--- config.mk ---
export PLATFORM = asap7
export DESIGN_NAME = seg7_display
export DESIGN_NICKNAME = d
export VERILOG_FILES = /design/src/rtl/seg7_display.sv
export SDC_FILE = /design/constraint.sdc
export NUM_CORES = 1
export LEC_CHECK = 0
export BUFFER_PORTS_ARGS = -buffer_cell BUFx2_ASAP7_75t_R
export CAP_MARGIN = 20
export CORE_UTILIZATION = 45
export CORNER = TC
export CTS_CLUSTER_SIZE = 14
export DETAILED_ROUTE_END_ITERATION = 6
export PLACE_DENSITY = 0.7
export SYNTH_ARGS = -nofsm -noshare
export SYNTH_HDL_FRONTEND = slang
export SYNTH_SLANG_ARGS = --single-unit
--- constraint.sdc ---
# times in ps, capacitances in fF
create_clock -name CLK_I -period 910 [get_ports CLK_I]
set_input_delay 91 -clock CLK_I [delete_from_list [all_inputs] [get_ports CLK_I]]
set_output_delay 91 -clock CLK_I [all_outputs]
set_load 2 [all_outputs]
--- src/rtl/seg7_display.sv ---
// rtl/seg7_display.sv - bus-writable eight-digit multiplexed seven-segment display driver
module seg7_display #(
    parameter int SCAN_DIV = 50000
) (
    input  logic        CLK_I,
    input  logic        RST_I,
    input  logic        CYC_I,
    input  logic        STB_I,
    input  logic        WE_I,
    input  logic        ADR_I,
    input  logic [31:0] DAT_I,
    output logic [31:0] DAT_O,
    output logic        ACK_O,
    output logic [7:0]  seg,
    output logic [7:0]  an
);

    localparam int PW = $clog2(SCAN_DIV);
    localparam logic [PW-1:0] PRESC_LAST = PW'(SCAN_DIV - 1);

    logic [31:0]   data_q, data_d;
    logic [16:0]   ctrl_q, ctrl_d;
    logic          ack_q, ack_d;
    logic [31:0]   dat_q, dat_d;
    logic [PW-1:0] presc_q, presc_d;
    logic [2:0]    idx_q, idx_d;
    logic [7:0]    seg_q, seg_d;
    logic [7:0]    an_q, an_d;

    logic [3:0]    nib;
    logic [7:0]    dp_mask;
    logic [7:0]    blank_mask;
    logic          enable;

    // Active-low g..a patterns for one hex nibble.
    function automatic logic [6:0] decode(input logic [3:0] v);
        logic [6:0] r;
        case (v)
            4'h0: r = 7'h40;
            4'h1: r = 7'h79;
            4'h2: r = 7'h24;
            4'h3: r = 7'h30;
            4'h4: r = 7'h19;
            4'h5: r = 7'h12;
            4'h6: r = 7'h02;
            4'h7: r = 7'h78;
            4'h8: r = 7'h00;
            4'h9: r = 7'h10;
            4'hA: r = 7'h08;
            4'hB: r = 7'h03;
            4'hC: r = 7'h46;
            4'hD: r = 7'h21;
            4'hE: r = 7'h06;
            default: r = 7'h0E;
        endcase
        return r;
    endfunction

    assign dp_mask    = ctrl_q[7:0];
    assign blank_mask = ctrl_q[15:8];
    assign enable     = ctrl_q[16];
    assign nib        = data_q[{idx_q, 2'b00} +: 4];

    always_comb begin
        ack_d   = CYC_I & STB_I & ~ack_q;
        data_d  = data_q;
        ctrl_d  = ctrl_q;
        dat_d   = dat_q;
        presc_d = '0;
        idx_d   = '0;
        an_d    = 8'hFF;
        seg_d   = 8'hFF;

        // Register access happens only on the edge that raises ACK.
        if (ack_d) begin
            if (WE_I) begin
                if (ADR_I) begin
                    ctrl_d = DAT_I[16:0];
                end else begin
                    data_d = DAT_I;
                end
            end else begin
                dat_d = ADR_I ? {15'd0, ctrl_q} : data_q;
            end
        end

        if (enable) begin
            if (presc_q == PRESC_LAST) begin
                presc_d = '0;
                idx_d   = idx_q + 3'd1;
            end else begin
                presc_d = presc_q + 1'b1;
                idx_d   = idx_q;
            end
        end

        // Display stage works from state registered on the previous edge.
        if (enable) begin
            seg_d = {~dp_mask[idx_q], decode(nib)};
            if (!blank_mask[idx_q]) begin
                an_d = ~(8'd1 << idx_q);
            end
        end
    end

    always_ff @(posedge CLK_I) begin
        if (RST_I) begin
            data_q  <= '0;
            ctrl_q  <= 17'h1_0000;
            ack_q   <= 1'b0;
            dat_q   <= '0;
            presc_q <= '0;
            idx_q   <= '0;
            seg_q   <= 8'hFF;
            an_q    <= 8'hFF;
        end else begin
            data_q  <= data_d;
            ctrl_q  <= ctrl_d;
            ack_q   <= ack_d;
            dat_q   <= dat_d;
            presc_q <= presc_d;
            idx_q   <= idx_d;
            seg_q   <= seg_d;
            an_q    <= an_d;
        end
    end

    assign DAT_O = dat_q;
    assign ACK_O = ack_q;
    assign seg   = seg_q;
    assign an    = an_q;

endmodule

--- asap7_excerpts/config.mk ---
# Excerpt of asap7/config.mk
# The design's config.mk overrides what is set with ?=.
export DONT_USE_CELLS          = *x1p*_ASAP7* *xp*_ASAP7*
export DONT_USE_CELLS          += SDF* ICG*
export PLACE_DENSITY ?= 0.60
export MIN_ROUTING_LAYER       ?= M2
export MIN_CLK_ROUTING_LAYER   ?= M4
export MAX_ROUTING_LAYER       ?= M7
--- asap7_excerpts/tech.lef ---
# Excerpt of asap7/lef/asap7_tech_1x_201209.lef
LAYER M2
  TYPE ROUTING ;
  DIRECTION HORIZONTAL ;
  WIDTH 0.018 ;
  PITCH 0.045 0.036 ;
END M2
LAYER M3
  TYPE ROUTING ;
  DIRECTION VERTICAL ;
  PITCH 0.036 ;
  WIDTH 0.018 ;
END M3
LAYER M4
  TYPE ROUTING ;
  DIRECTION HORIZONTAL ;
  PITCH 0.048 ;
  WIDTH 0.024 ;
END M4
LAYER M5
  TYPE ROUTING ;
  DIRECTION VERTICAL ;
  PITCH 0.048 ;
  WIDTH 0.024 ;
END M5
LAYER M6
  TYPE ROUTING ;
  DIRECTION HORIZONTAL ;
  PITCH 0.064 ;
  WIDTH 0.032 ;
END M6
LAYER M7
  TYPE ROUTING ;
  DIRECTION VERTICAL ;
  PITCH 0.064 ;
  WIDTH 0.032 ;
  TYPE ROUTING ;
  DIRECTION VERTICAL ;
END M7
# Excerpt of asap7/lef/asap7sc7p5t_28_R_1x_220121a.lef
SITE asap7sc7p5t
  CLASS CORE ;
  SIZE 0.054 BY 0.270 ;
END asap7sc7p5t
--- asap7_excerpts/setRC.tcl ---
# Excerpt of asap7/setRC.tcl
# kohm/um and fF/um, for estimates until the routed wires are extracted.
set_layer_rc -layer M2 -resistance 4.62311E-02 -capacitance 1.84542E-01
set_layer_rc -layer M3 -resistance 3.63251E-02 -capacitance 1.53955E-01
set_layer_rc -layer M4 -resistance 2.03083E-02 -capacitance 1.89434E-01
set_layer_rc -layer M5 -resistance 1.93005E-02 -capacitance 1.71593E-01
set_layer_rc -layer M6 -resistance 1.18619E-02 -capacitance 1.76146E-01
set_layer_rc -layer M7 -resistance 1.25311E-02 -capacitance 1.47030E-01
set_wire_rc -signal -resistance 3.23151E-02 -capacitance 1.73323E-01
set_wire_rc -clock -resistance 5.13971E-02 -capacitance 1.44549E-01
--- asap7_excerpts/cells.lib ---
/* Parts of the Liberty data used for synthesis and timing (excerpt, values as in the source). It
   holds, for a selection of cell families, the type with the most instances after synthesis of the
   first run. Some cells of the worst setup path after layout of the first run are included. Some of
   that path's arcs have their delay table, with only the index points near the path's slews and
   loads. Where several tables fit an arc's edges, the slowest sets its delay; tables that set no
   delay on this path are left out. All files have the units and conditions of the first. Other
   cells, attributes and tables are omitted. */
/* asap7/lib/NLDM/asap7sc7p5t_INVBUF_RVT_TT_nldm_220122.lib.gz */
library (asap7sc7p5t_INVBUF_RVT_TT_nldm_211120) {
  delay_model : table_lookup;
  capacitive_load_unit (1,ff);
  leakage_power_unit : "1pW";
  time_unit : "1ps";
  voltage_unit : "1V";
  nom_temperature : 25;
  nom_voltage : 0.7;
  operating_conditions (PVT_0P7V_25C) {
    process : 1;
    temperature : 25;
    voltage : 0.7;
  }
  lu_table_template (delay_template_7x7_x1) {
    variable_1 : input_net_transition;
    variable_2 : total_output_net_capacitance;
  }
  cell (BUFx2_ASAP7_75t_R) {
    area : 0.0729;
    pin (Y) {
      direction : output;
      function : "A";
      timing () {
        related_pin : "A";
        timing_sense : positive_unate;
        timing_type : combinational;
        cell_rise (delay_template_7x7_x1) {
          index_1 ("5, 10");
          index_2 ("11.52, 23.04, 46.08, 92.16");
          values ( \
            "38.1179, 60.9729, 106.576, 197.685", \
            "39.8884, 62.7182, 108.327, 199.436" \
          );
        }
      }
    }
    pin (A) {
      direction : input;
      capacitance : 0.534279;
    }
  }
  cell (BUFx3_ASAP7_75t_R) {
    area : 0.08748;
    pin (Y) {
      direction : output;
      function : "A";
      timing () {
        related_pin : "A";
        timing_sense : positive_unate;
        timing_type : combinational;
        cell_rise (delay_template_7x7_x1) {
          index_1 ("80, 160");
          index_2 ("23.04, 46.08, 92.16");
          values ( \
            "62.842, 93.3083, 154.336", \
            "72.6131, 103.187, 164.469" \
          );
        }
      }
    }
    pin (A) {
      direction : input;
      capacitance : 0.62959;
    }
  }
  cell (INVx1_ASAP7_75t_R) {
    area : 0.04374;
    leakage_power () {
      value : 51.1588;
    }
    pin (Y) {
      direction : output;
      function : "!A";
      timing () {
        related_pin : "A";
        timing_sense : negative_unate;
        timing_type : combinational;
        cell_fall (delay_template_7x7_x1) {
          index_1 ("80, 160");
          index_2 ("23.04, 46.08");
          values ( \
            "105.158, 179.514", \
            "134.491, 208.906" \
          );
        }
      }
    }
    pin (A) {
      direction : input;
      capacitance : 0.619928;
    }
  }
}
/* asap7/lib/NLDM/asap7sc7p5t_OA_RVT_TT_nldm_211120.lib.gz */
library (asap7sc7p5t_OA_RVT_TT_nldm_211120) {
  lu_table_template (delay_template_7x7_x1) {
    variable_1 : input_net_transition;
    variable_2 : total_output_net_capacitance;
  }
  cell (OA211x2_ASAP7_75t_R) {
    area : 0.11664;
    leakage_power () {
      value : 158.446;
    }
    pin (Y) {
      direction : output;
      function : "(A1 * B * C) + (A2 * B * C)";
      timing () {
        related_pin : "B";
        timing_sense : positive_unate;
        timing_type : combinational;
        when : "(A1 * A2 * C)";
        cell_fall (delay_template_7x7_x1) {
          index_1 ("20, 40");
          index_2 ("1.44, 2.88");
          values ( \
            "40.1358, 44.159", \
            "47.7278, 51.6978" \
          );
        }
      }
    }
    pin (A1) {
      direction : input;
      capacitance : 0.488092;
    }
    pin (A2) {
      direction : input;
      capacitance : 0.516908;
    }
    pin (B) {
      direction : input;
      capacitance : 0.393812;
    }
    pin (C) {
      direction : input;
      capacitance : 0.404454;
    }
  }
}
/* asap7/lib/NLDM/asap7sc7p5t_SEQ_RVT_TT_nldm_220123.lib */
library (asap7sc7p5t_SEQ_RVT_TT_nldm_220123) {
  cell (DFFHQNx1_ASAP7_75t_R) {
    area : 0.2916;
    leakage_power () {
      value : 229.737;
    }
    pin (QN) {
      direction : output;
      function : "IQN";
    }
    pin (CLK) {
      direction : input;
      capacitance : 0.474736;
    }
    pin (D) {
      direction : input;
      capacitance : 0.558822;
    }
    ff (IQN,IQNN) {
      clocked_on : "CLK";
      next_state : "!D";
    }
  }
}
/* asap7/lib/NLDM/asap7sc7p5t_SIMPLE_RVT_TT_nldm_211120.lib.gz */
library (asap7sc7p5t_SIMPLE_RVT_TT_nldm_211120) {
  lu_table_template (delay_template_7x7_x1) {
    variable_1 : input_net_transition;
    variable_2 : total_output_net_capacitance;
  }
  cell (NAND2x1_ASAP7_75t_R) {
    area : 0.08748;
    pin (Y) {
      direction : output;
      function : "(!A) + (!B)";
      timing () {
        related_pin : "A";
        timing_sense : negative_unate;
        timing_type : combinational;
        cell_rise (delay_template_7x7_x1) {
          index_1 ("160, 320");
          index_2 ("5.76, 11.52, 23.04");
          values ( \
            "80.4883, 110.823, 157.212", \
            "111.54, 153.242, 214.379" \
          );
        }
      }
      timing () {
        related_pin : "B";
        timing_sense : negative_unate;
        timing_type : combinational;
        cell_fall (delay_template_7x7_x1) {
          index_1 ("40, 80, 160, 320");
          index_2 ("0.72, 1.44");
          values ( \
            "12.9037, 16.8992", \
            "15.9811, 21.3879", \
            "19.2702, 26.6206", \
            "21.6028, 31.7518" \
          );
        }
      }
    }
    pin (A) {
      direction : input;
      capacitance : 0.990183;
    }
    pin (B) {
      direction : input;
      capacitance : 0.990331;
    }
  }
}
======== The excerpt's cells in the synthesized netlist of the first run ========
instances and area
  library cell                   count  total area (um^2)
  DFFHQNx1                       117    34.117
  OA211x2                        84     9.798
  INVx1                          78     3.412
  NAND2x1                        66     5.774
  BUFx2                          40     2.916
  BUFx3                          1      0.087
  types not in the excerpt (20)  214    22.176
  all cells                      600    78.280

======== Slew, load and delay along the final worst setup path of the first run ========
With extracted wires. A load is pins plus wire; the timer also models wire resistance, so a delay can differ from the table's value at that load.
launch
  path kind ............................... input-to-reg
  arrival at the input port ............... 91.0 ps
arc by arc
  library cell  pins    edges         wire delay to the input (ps)  slew at the input (ps)  output load (fF)  arc delay (ps)  arrival at the output (ps)
  BUFx2         A to Y  rise to rise  0.0                           0.1                     25.97             62.3            153.3
  INVx1         A to Y  rise to fall  5.4                           126.7                   24.12             122.1           280.8
  NAND2x1       A to Y  fall to rise  8.3                           190.5                   6.50              90.4            379.5
  BUFx3         A to Y  rise to rise  0.3                           104.0                   33.30             71.0            450.8
  NAND2x1       B to Y  rise to fall  16.1                          122.2                   0.51              15.8            482.6
  OA211x2       B to Y  fall to fall  0.0                           23.2                    0.73              39.4            522.0
at the end point
  arrival time ............................ 522.1 ps
  data required time ...................... 979.6 ps
  slack ................................... 457.5 ps

==> impl_results.md, run 1 <==
- Pre-antenna DRT Iters: 3
- Netlist cell types: 26
- Top cell type's share of synthesized area: 43.6%
- Syn avg cell area: 0.130 sq um
- Die Wd: 15.2 um
- Min-delay worst type: primary input to register
- Pins Over Slew Limit: 0
- Largest net degree at the start of global routing: 50
- Vias in the first global route: 5061
- Maxcap violations: 0
- Row cnt: 48
- Worst r2r path cells: 6
- Most used cell, CP: NAND2x1
- Slowest CP cell: INVx1
- Clock transition at path regs: 14 ps
- Crit path from: ADR_I
- Outcome: completed
- Layout net count: 705
- CTS Sinks: 117
- Via Count: 5515
- Worst-Skew Late Latency: 84 ps
- Design Area, Final: 89.8 sq um
- Routed WL: 1.57 mm
- Leakage: 0.0863 uW
- Critical path data required time: 980 ps
- Arrival time at the worst endpoint: 522 ps
- Syn_nets: 638
- H-Tree Depth: 4
- CTS tree: built
- Setup violations, final: 0
- WS Path Type: primary input to register
- Leading area contributor after synthesis: DFFHQNx1
- Fmax achieved: 2210 MHz
- Setup_tns: 0 ps
- CTS Hold Bufs: 0
- Boundary Pins: 87
- Number of synthesized register bits: 117
- First-pass GRT wire length: 2.49 mm
- Slew @ Worst Pin: 285 ps
- CTS buffer count: 17
- Clk buf depth: 2
- Overflow after GRT: 0
- Core area: 170 sq um
- Post-Syn Area: 78.3 sq um
- Crit Reg-Reg Startpoint: idx_q[0]$_SDFFE_PP0P_
- VDD IR max: 1.12 mV
- Hold Path Depth: 2
- Total power: 361 uW
- RSZ-0062 raised after global routing: no
- Hold_sp: DAT_I[17]
- Top cells by area, synth: DFFHQNx1 (44%), OA211x2 (13%), NAND2x1 (7.4%), INVx1 (4.4%), AOI211x1 (4.0%)
- Slowest stage delay, CP: 122 ps
- Die height: 15.2 um
- Drt initial violations: 185
- Drt drc: 0
- Placer congestion estimate: 0.584
- Seq/Total Area, Yosys: 43.6%
- Via/cell ratio: 7.11
- Resized cells post-CTS: 0
- M3 WL: 751 um
- PD cells: 4020 nW/um^2
- CP Max Fanout: 40
- M2 WL: 619 um
- Synth-to-Final Area Change: 14.7%
- Worst path cell trace: BUFx2 -> INVx1 -> NAND2x1 -> BUFx3 -> NAND2x1 -> OA211x2
- Wire per inst: 2.02 um
- Fin. Hold Viols: 0
- Root Buffer: BUFx4
- Antenna cells: 0
- Starting Density: 46.0%
- Routed Antenna Nets: 0
- GRT Util Overall: 8.46%
- Yosys warns: 1
- DP Wirelength: 1.11 mm
- Shortest period the worst path allows: 453 ps
- Final period util: 49.7%
- Cells after Synth: 600
- Cell Area, Placed: 84.6 sq um
- Post-CTS Setup Repair Bufs: 0
- Element type at the critical path start: primary input
- DR top layer: M5
- Clock skew: 5.93 ps
- Crit. End Element: register
- Slew HR: 10.9%
- IO buf count: 86
- Share of cells above drive strength 1: 39.9%
- Die ar.: 231 sq um
- M4 wire length: 143 um
final cells by class:
cell class | instances | area [sq um]
Inverter | 78 | 3.41
Clock buffer | 23 | 4.43
Timing Repair Buffer | 89 | 6.53
Fill cell | 857 | 80.2
Tap cell | 96 | 2.80
Multi-Input combinational cell | 364 | 37.7
Clock inverter | 9 | 0.773
Sequential cell | 117 | 34.1
per-stage QoR:
stage               setup slack [ps]  instances  util (%)  hold slack, ps
floorplan                        557        600         -            56.4
finish                           457        776      52.8            39.7
global placement                 402        744      49.8            58.2
detailed placement               391        744      49.8            58.0
global route                     446        776      52.8            34.5
CTS                              473        776      52.8            38.2
cell families (layout without fill, tap and decap cells):
| group | count (synthesis) | in the layout | share of synthesized area, % |
|---|---|---|---|
| DFF | 117 | 117 | 43.6 |
| adders and majority gates | 1 | 1 | 0.168 |
| buffers and inverters | 119 | 199 | 8.20 |
| AOI/OAI and AO/OA | 158 | 158 | 24.1 |
| xor gates and xnor gates | 6 | 6 | 1.23 |
| and+or+nand+nor | 199 | 199 | 22.7 |
cell usage after synthesis:
library cell,n
AO221x1,6
XOR2x2,2
OAI21x1,3
OAI22x1,2
AOI22x1,2
AND2x2,12
NAND2x1,66
OR3x1,32
BUFx3,1
NOR3x1,2
BUFx2,40
NOR2x1,23
OR5x1,3
XNOR2x2,4
AND4x1,1
AOI211x1,18
DFFHQNx1,117
OR4x1,9
INVx1,78
OA22x2,2
OR2x2,29
AND3x1,22
OA211x2,84
OA21x2,16
MAJx2,1
AO21x1,25
routing by layer:
metal | up-vias | GRT usage (%)
M7 | - | 0
M6 | 0 | 0
M5 | 0 | 2.60
M4 | 66 | 3.42
M3 | 316 | 16.4
M2 | 2943 | 18.9
M1 | 2190 | -
cells in the final DEF, fill, tap and decap left out:
master	Yosys	routed
BUFx3	1	3
OA211x2	84	84
AND3x1	22	22
BUFx10	0	17
INVx6	0	2
NAND2x1	66	66
OR5x1	3	3
AOI22x1	2	2
AO21x1	25	25
AOI211x1	18	18
OR2x2	29	29
INVx1	78	78
BUFx2	40	87
AND4x1	1	1
OR4x1	9	9
AND2x2	12	12
AO221x1	6	6
OA21x2	16	16
OAI21x1	3	3
NOR3x1	2	2
BUFx4f	0	3
INVx3	0	6
NOR2x1	23	23
OAI22x1	2	2
INVx5	0	1
OR3x1	32	32
BUFx4	0	1
MAJx2	1	1
DFFHQNx1	117	117
BUFx24	0	1
XNOR2x2	4	4
XOR2x2	2	2
OA22x2	2	2
state kept, by name (all words and copies together), names as in the netlist:
register / flops
ACK_O: 1
DAT_O: 32
an: 8
ctrl_q: 17
data_q: 32
idx_q: 3
presc_q: 16
seg: 8
power by group:
group	leakage [uW]	internal (uW)	switching (uW)	total (uW)
clock	0.00743	104	66.7	171
sequential	0.0258	159	3.55	163
combinational	0.0531	13.4	14.5	27.9
worst max-delay path: cells and delay by family:
kind | cells | cell delay, ps
compound gates | 1 | 39
simple gates | 2 | 106
buf+inv | 3 | 255
path summary, 6_finish.rpt:
check                                          endpoint  slack (ps)
worst max-delay path            data_q[21]$_SDFFE_PP0P_         457
worst min-delay path            data_q[17]$_SDFFE_PP0P_          40
worst max register to register        seg[1]$_SDFF_PP1_         488
worst min register to register    DAT_O[1]$_SDFFE_PP0P_          59
Note: power is estimated with default switching activity, not from simulation.
==> inputs of run 2 (changes only) <==
--- a/config.mk
+++ b/config.mk
@@ -11,7 +11,7 @@
 export CORNER = TC
 export CTS_CLUSTER_SIZE = 14
 export DETAILED_ROUTE_END_ITERATION = 6
-export PLACE_DENSITY = 0.7
+export PLACE_DENSITY = 0.72
 export SYNTH_ARGS = -nofsm -noshare
 export SYNTH_HDL_FRONTEND = slang
 export SYNTH_SLANG_ARGS = --single-unit
==> constraint.sdc (replaced) <==
# times in ps, capacitances in fF
create_clock -name CLK_I -period 390 [get_ports CLK_I]
set_input_delay 39 -clock CLK_I [delete_from_list [all_inputs] [get_ports CLK_I]]
set_output_delay 39 -clock CLK_I [all_outputs]
set_load 2 [all_outputs]
==> impl_results.md, run 2 (synthesized netlist as in run 1, its figures left out) <==
- Outcome: completed
- Crit. End Element: register
- H-Tree Depth: 4 (unchanged)
- Hold endpoint: data_q[27]$_SDFFE_PP0P_
- M2 WL: 650 um (+5.0%)
- Register area: 34.1 sq um (unchanged)
- Overflow after GRT: 0 (unchanged)
- CTS tree: built
- Slew @ Worst Pin: 143 ps (-142 ps)
- Placer congestion estimate: 0.568 (-2.7%)
- Root Buffer: BUFx4
- Fillers: 872 (+1.8%)
- Core area: 170 sq um (unchanged)
- Most used cell, CP: OR5x1
- R2R Path End: presc_q[15]$_SDFF_PP0_
- Clock skew: 5.61 ps (-0.324 ps)
- Final period util: 93.7%
- Leakage: 0.0917 uW (+6.2%)
- M4 wire length: 118 um (-17%)
- DP Wirelength: 1.14 mm (+3.0%)
- VDD IR max: 2.96 mV (+160%)
- Pre-antenna DRT Iters: 4 (+1)
- Clock transition at path regs: 14 ps (about the same)
- Vias in the first global route: 5504 (+8.8%)
- Fin. Hold Viols: 0 (unchanged)
- Slowest CP cell: OR5x1
- Die ar.: 231 sq um (unchanged)
- Fmax achieved: 2740 MHz
- Arrival time at the worst endpoint: 435 ps (-87 ps)
- Final hold slack: 4.63 ps (-35.0 ps)
- Most frequent cells in the layout: BUFx2 (125), DFFHQNx1 (117), OA211x2 (84)
- Maxcap violations: 0 (unchanged)
- First-pass GRT wire length: 2.60 mm (+4.4%)
- Most common cell after layout, fill and taps aside: BUFx2
- Layout net count: 751 (+6.5%)
- Resized cells post-CTS: 0 (unchanged)
- Via/cell ratio: 6.85 (-3.6%)
- Routed WL: 1.61 mm (+2.7%)
- Worst-Skew Late Latency: 84 ps (about the same)
- Critical path data required time: 460 ps (-520 ps)
- Slowest stage delay, CP: 67 ps (-56 ps)
- Internal reg-to-reg setup slack: 25 ps (-464 ps)
- RSZ-0062 raised after global routing: no
- Crit Reg-Reg Startpoint: presc_q[2]$_SDFF_PP0_
- Wire per inst: 1.96 um (-3.1%)
- Hold_sp: DAT_I[27]
- Worst r2r path cells: 6 (unchanged)
- Synth-to-Final Area Change: 20.2%
- Antenna cells: 0 (unchanged)
- CP Max Fanout: 5 (-88%)
- Drt drc: 0 (unchanged)
- DR top layer: M5
- Routed Antenna Nets: 0 (unchanged)
- Die height: 15.2 um (unchanged)
- Largest net degree at the start of global routing: 36 (-28%)
- GRT Util Overall: 8.84% (+0.38 points)
- Pins Over Slew Limit: 0 (unchanged)
- CTS buffer count: 17 (unchanged)
- WS Path Type: register to register
- Setup violations, final: 0 (unchanged)
- Starting Density: 46.0% (unchanged)
- Share of cells above drive strength 1: 43.7% (+3.8 points)
- M3 WL: 779 um (+3.7%)
- Multi-input gate area: 37.7 sq um (unchanged)
- Min-delay worst type: primary input to register
- Row cnt: 48 (unchanged)
- Worst path cell trace: OR5x1 -> OR5x1 -> OR5x1 -> OR3x1 -> XOR2x2 -> AND2x2
- Element type at the critical path start: register
- Via Count: 5634 (+2.2%)
- Die Wd: 15.2 um (unchanged)
- Setup_tns: 0 ps (unchanged)
- Drt initial violations: 168 (-9.2%)
- Hold Path Depth: 3 (+1)
- CTS Sinks: 117 (unchanged)
- Boundary Pins: 87 (unchanged)
- Clk buf depth: 2 (unchanged)
- Shortest period the worst path allows: 365 ps
- PD cells: 9610 nW/um^2 (+140%)
- Slew HR: 55.4% (+44 points)
- IO buf count: 86 (unchanged)
-- run 2: changes by cell type in the layout (fill, tap and decap cells not counted), sizes merged --
cell  before  now
INV       87   81
BUF      112  164
-- run 2: worst max-delay path by stage --
stage | endpoint | slack (ps) | cells past startpoint | start
3_5_place_dp | presc_q[15]$_SDFF_PP0_ | 25 | 6 | presc_q[2]$_SDFF_PP0_
4_1_cts | presc_q[15]$_SDFF_PP0_ | 25 | 6 | presc_q[2]$_SDFF_PP0_
6_report | presc_q[15]$_SDFF_PP0_ | 25 | 6 | presc_q[2]$_SDFF_PP0_
2_1_floorplan | presc_q[15]$_SDFF_PP0_ | 37 | 6 | presc_q[0]$_SDFF_PP0_
5_1_grt | presc_q[15]$_SDFF_PP0_ | 15 | 6 | presc_q[2]$_SDFF_PP0_
3_3_place_gp | presc_q[15]$_SDFF_PP0_ | 32 | 6 | presc_q[2]$_SDFF_PP0_
-- run 2: metal layers --
| metal | track usage [%] | vias up |
|---|---|---|
| M7 | 0 | - |
| M6 | 0 | 0 |
| M5 | 3.16 | 0 |
| M4 | 2.97 | 66 |
| M3 | 17.3 | 283 |
| M2 | 19.8 | 3003 |
| M1 | - | 2282 |
-- run 2: critical path, delay by kind of cell (launching register included) --
kind / cells / cell delay [ps]
DFF: 1 / 63
xor gates and xnor gates: 1 / 35
and+or+nand+nor: 5 / 252
-- run 2: power by group --
| part | switching, uW | leakage, uW | internal (uW) |
|---|---|---|---|
| clock | 148 | 0.00871 | 303 |
| sequential | 7.80 | 0.0258 | 372 |
| combinational | 36.8 | 0.0572 | 37.1 |
-- run 2: layout make-up --
type | instances | area share [%]
inverter | 78 | 3.63
sequential | 117 | 36.3
clock buffer | 29 | 6.09
tap | 96 | 2.98
timing repair buffer | 135 | 10.7
multi-input combinational | 364 | 40.1
clock inverter | 3 | 0.232
-- run 2: timing repair --
action / CTS / global route
hold buffers: 35 / 0
setup buffers: 0 / 0
endpoints found under the hold margin: 51 / 0
-- run 2: through the flow --
| stage | instance area [sq um] | worst slack (ps) | instances | utilization, % | total power, uW |
|---|---|---|---|---|---|
| after CTS | 94.1 | 25.4 | 822 | 55.3 | 909 |
| final | 94.1 | 24.5 | 822 | 55.3 | 904 |
| after global routing | 94.1 | 15.5 | 822 | 55.3 | 925 |
| after floorplan | 78.3 | 36.7 | 600 | - | 439 |
| after detailed placement | 85.6 | 24.7 | 755 | 50.3 | 457 |
| after global placement | 85.6 | 31.7 | 755 | 50.3 | 457 |
==> inputs of run 3 (changes only) <==
--- a/config.mk
+++ b/config.mk
@@ -7,6 +7,7 @@
 export LEC_CHECK = 0
 export BUFFER_PORTS_ARGS = -buffer_cell BUFx2_ASAP7_75t_R
 export CAP_MARGIN = 20
+export CORE_ASPECT_RATIO = 1.25
 export CORE_UTILIZATION = 45
 export CORNER = TC
 export CTS_CLUSTER_SIZE = 14
==> impl_results.md, run 3 (synthesized netlist as in run 1, its figures left out) <==
- Drt drc: 0 (unchanged)
- Drt initial violations: 139 (-17%)
- Most frequent cells in the layout: BUFx2 (124), DFFHQNx1 (117), OA211x2 (84)
- Pins Over Slew Limit: 0 (unchanged)
- Shortest period the worst path allows: 367 ps (+2.00 ps)
- Crit path buf inv count: 0 (unchanged)
- Boundary Pins: 87 (unchanged)
- CTS buffer count: 17 (unchanged)
- Worst-Skew Late Latency: 85 ps (about the same)
- Core area: 171 sq um (+0.46%)
- Via/cell ratio: 6.87 (+0.21%)
- Final period util: 94.2% (+0.51 points)
- M2 WL: 607 um (-6.6%)
- VDD IR max: 3.17 mV (+7.1%)
- PD cells: 10200 nW/um^2 (+5.6%)
- CTS tree: built
- Slowest stage delay, CP: 66 ps (about the same)
- Overflow after GRT: 0 (unchanged)
- Slew @ Worst Pin: 128 ps (-15.1 ps)
- Die Wd: 13.8 um (-9.2%)
- Routed Antenna Nets: 0 (unchanged)
- Critical path data required time: 460 ps (about the same)
- Resized cells post-CTS: 0 (unchanged)
- Min-delay worst type: primary input to register
- Clock skew: 5.75 ps (+0.140 ps)
- Crit. End Element: register
- First-pass GRT wire length: 2.64 mm (+1.7%)
- Worst path cell trace: OR5x1 -> OR5x1 -> OR5x1 -> OR3x1 -> XOR2x2 -> AND2x2
- Internal power: 771 uW (+8.2%)
- H-Tree Depth: 4 (unchanged)
- Antenna cells: 0 (unchanged)
- Routed WL: 1.63 mm (+1.1%)
- Crit Reg-Reg Startpoint: presc_q[2]$_SDFF_PP0_
- Slew HR: 60.1% (+4.7 points)
- R2R Path End: presc_q[15]$_SDFF_PP0_
- Slowest CP cell: OR5x1
- Maxcap violations: 0 (unchanged)
- Outcome: completed
- Most used cell, CP: OR5x1
- DP Wirelength: 1.17 mm (+1.9%)
- Fmax achieved: 2720 MHz (-0.55%)
- CTS Sinks: 117 (unchanged)
- Logic pwr share: 7.7% (-0.5 points)
- M3 WL: 834 um (+7.1%)
- Net Sw Power: 200 uW (+4.0%)
- Most common cell after layout, fill and taps aside: BUFx2
- Root Buffer: BUFx4
- Internal reg-to-reg setup slack: 23 ps (-2 ps)
- Hold_sp: DAT_I[17]
- Sequential power share: 39.0% (-2.9 points)
- Crit path from: presc_q[2]$_SDFF_PP0_
- Pre-antenna DRT Iters: 4 (unchanged)
- Row cnt: 54 (+13%)
- Wire per inst: 1.95 um (-0.64%)
- Arrival time at the worst endpoint: 437 ps (+2 ps)
- IO buf count: 86 (unchanged)
- Largest delay contributor family on the critical path: simple AND/OR/NAND/NOR gates
- Layout net count: 754 (+0.40%)
- GRT Util Overall: 8.84% (about the same)
- Setup violations, final: 0 (unchanged)
- Leakage: 0.0937 uW (+2.2%)
- Die height: 16.7 um (+10%)
- Share of cells above drive strength 1: 43.8% (+0.15 points)
- CP Max Fanout: 5 (unchanged)
- Setup ws final: 22.5 ps (-2.00 ps)
- Die ar.: 231 sq um (+0.13%)
- DR top layer: M5
- Via Count: 5742 (+1.9%)
- Worst r2r path cells: 6 (unchanged)
- M4 wire length: 120 um (+1.7%)
- Largest net degree at the start of global routing: 35 (-2.8%)
- Placer congestion estimate: 0.601 (+5.8%)
- WS Path Type: register to register
- Hold Path Depth: 3 (unchanged)
- Clk buf depth: 2 (unchanged)
- Sw Ratio: 20.6% (-0.65 points)
- Clk pwr share: 53.3% (+3.4 points)
- Element type at the critical path start: register
- RSZ-0062 raised after global routing: no
- Synth-to-Final Area Change: 22.2%
- Clock transition at path regs: 15 ps (about the same)
- Starting Density: 45.8% (-0.21 points)
- Fin. Hold Viols: 0 (unchanged)
- Setup_tns: 0 ps (unchanged)
- Pre-CTS setup slack: 24.8 ps (+0.0947 ps)
- Final hold slack: 4.22 ps (-0.413 ps)
- Vias in the first global route: 5571 (+1.2%)
- Hold endpoint: data_q[17]$_SDFFE_PP0P_
- Post-CTS Setup Repair Bufs: 0 (unchanged)
run 3: worst reg2reg max path, stage delays in order (launching register included):
cell and delay, ps:
DFFHQNx1 63, OR5x1 66, OR5x1 67, OR5x1 64, OR3x1 39, XOR2x2 36, AND2x2 19
run 3: per-layer routing:
layer,track usage [%],up-vias
M7,0,-
M6,0,0
M5,3.16,0
M4,2.62,75
M3,18.5,334
M2,18.8,3046
M1,-,2287
run 3: area by class of cell:
class | count | area, sq um
multi-input combinational | 364 | 37.7
inverter | 78 | 3.41
tap | 108 | 3.15
clock buffer | 27 | 6.55
clock inverter | 4 | 0.350
timing repair buffer | 138 | 10.3
sequential | 117 | 34.1
fill | 846 | 75.2
run 3: worst max-delay path by stage:
stage / end / slack, ps / cells after the start
after floorplan: presc_q[15]$_SDFF_PP0_ / 37 / 6
after global placement: presc_q[15]$_SDFF_PP0_ / 31 / 6
after detailed placement: presc_q[15]$_SDFF_PP0_ / 25 / 6
after CTS: presc_q[15]$_SDFF_PP0_ / 24 / 6
after global routing: presc_q[15]$_SDFF_PP0_ / 12 / 6
final: presc_q[15]$_SDFF_PP0_ / 23 / 6
run 3: what timing repair did:
item	CTS	global route
endpoints found under the hold margin	52	3
endpoints found under the setup margin	0	0
hold buffers	35	3
run 3: stage by stage:
step / power (uW) / cell area, sq um / utilization (%) / instances
final: 971 / 95.6 / 56.0 / 836
after global routing: 990 / 95.6 / 56.0 / 836
after CTS: 974 / 95.4 / 55.9 / 833
after detailed placement: 457 / 86.0 / 50.3 / 767
after global placement: 457 / 86.0 / 50.3 / 767
after floorplan: 439 / 78.3 / - / 600
run 3: power groups by stage:
| stage | combinational (uW) | sequential [uW] | clock, uW |
|---|---|---|---|
| 2_1_floorplan | 50.4 | 389 | 0 |
| 3_5_place_dp | 68.0 | 389 | 0 |
| 4_1_cts | 74.2 | 379 | 521 |
| 3_3_place_gp | 67.4 | 389 | 0 |
| 5_1_grt | 78.6 | 379 | 533 |
| 6_report | 74.6 | 379 | 517 |
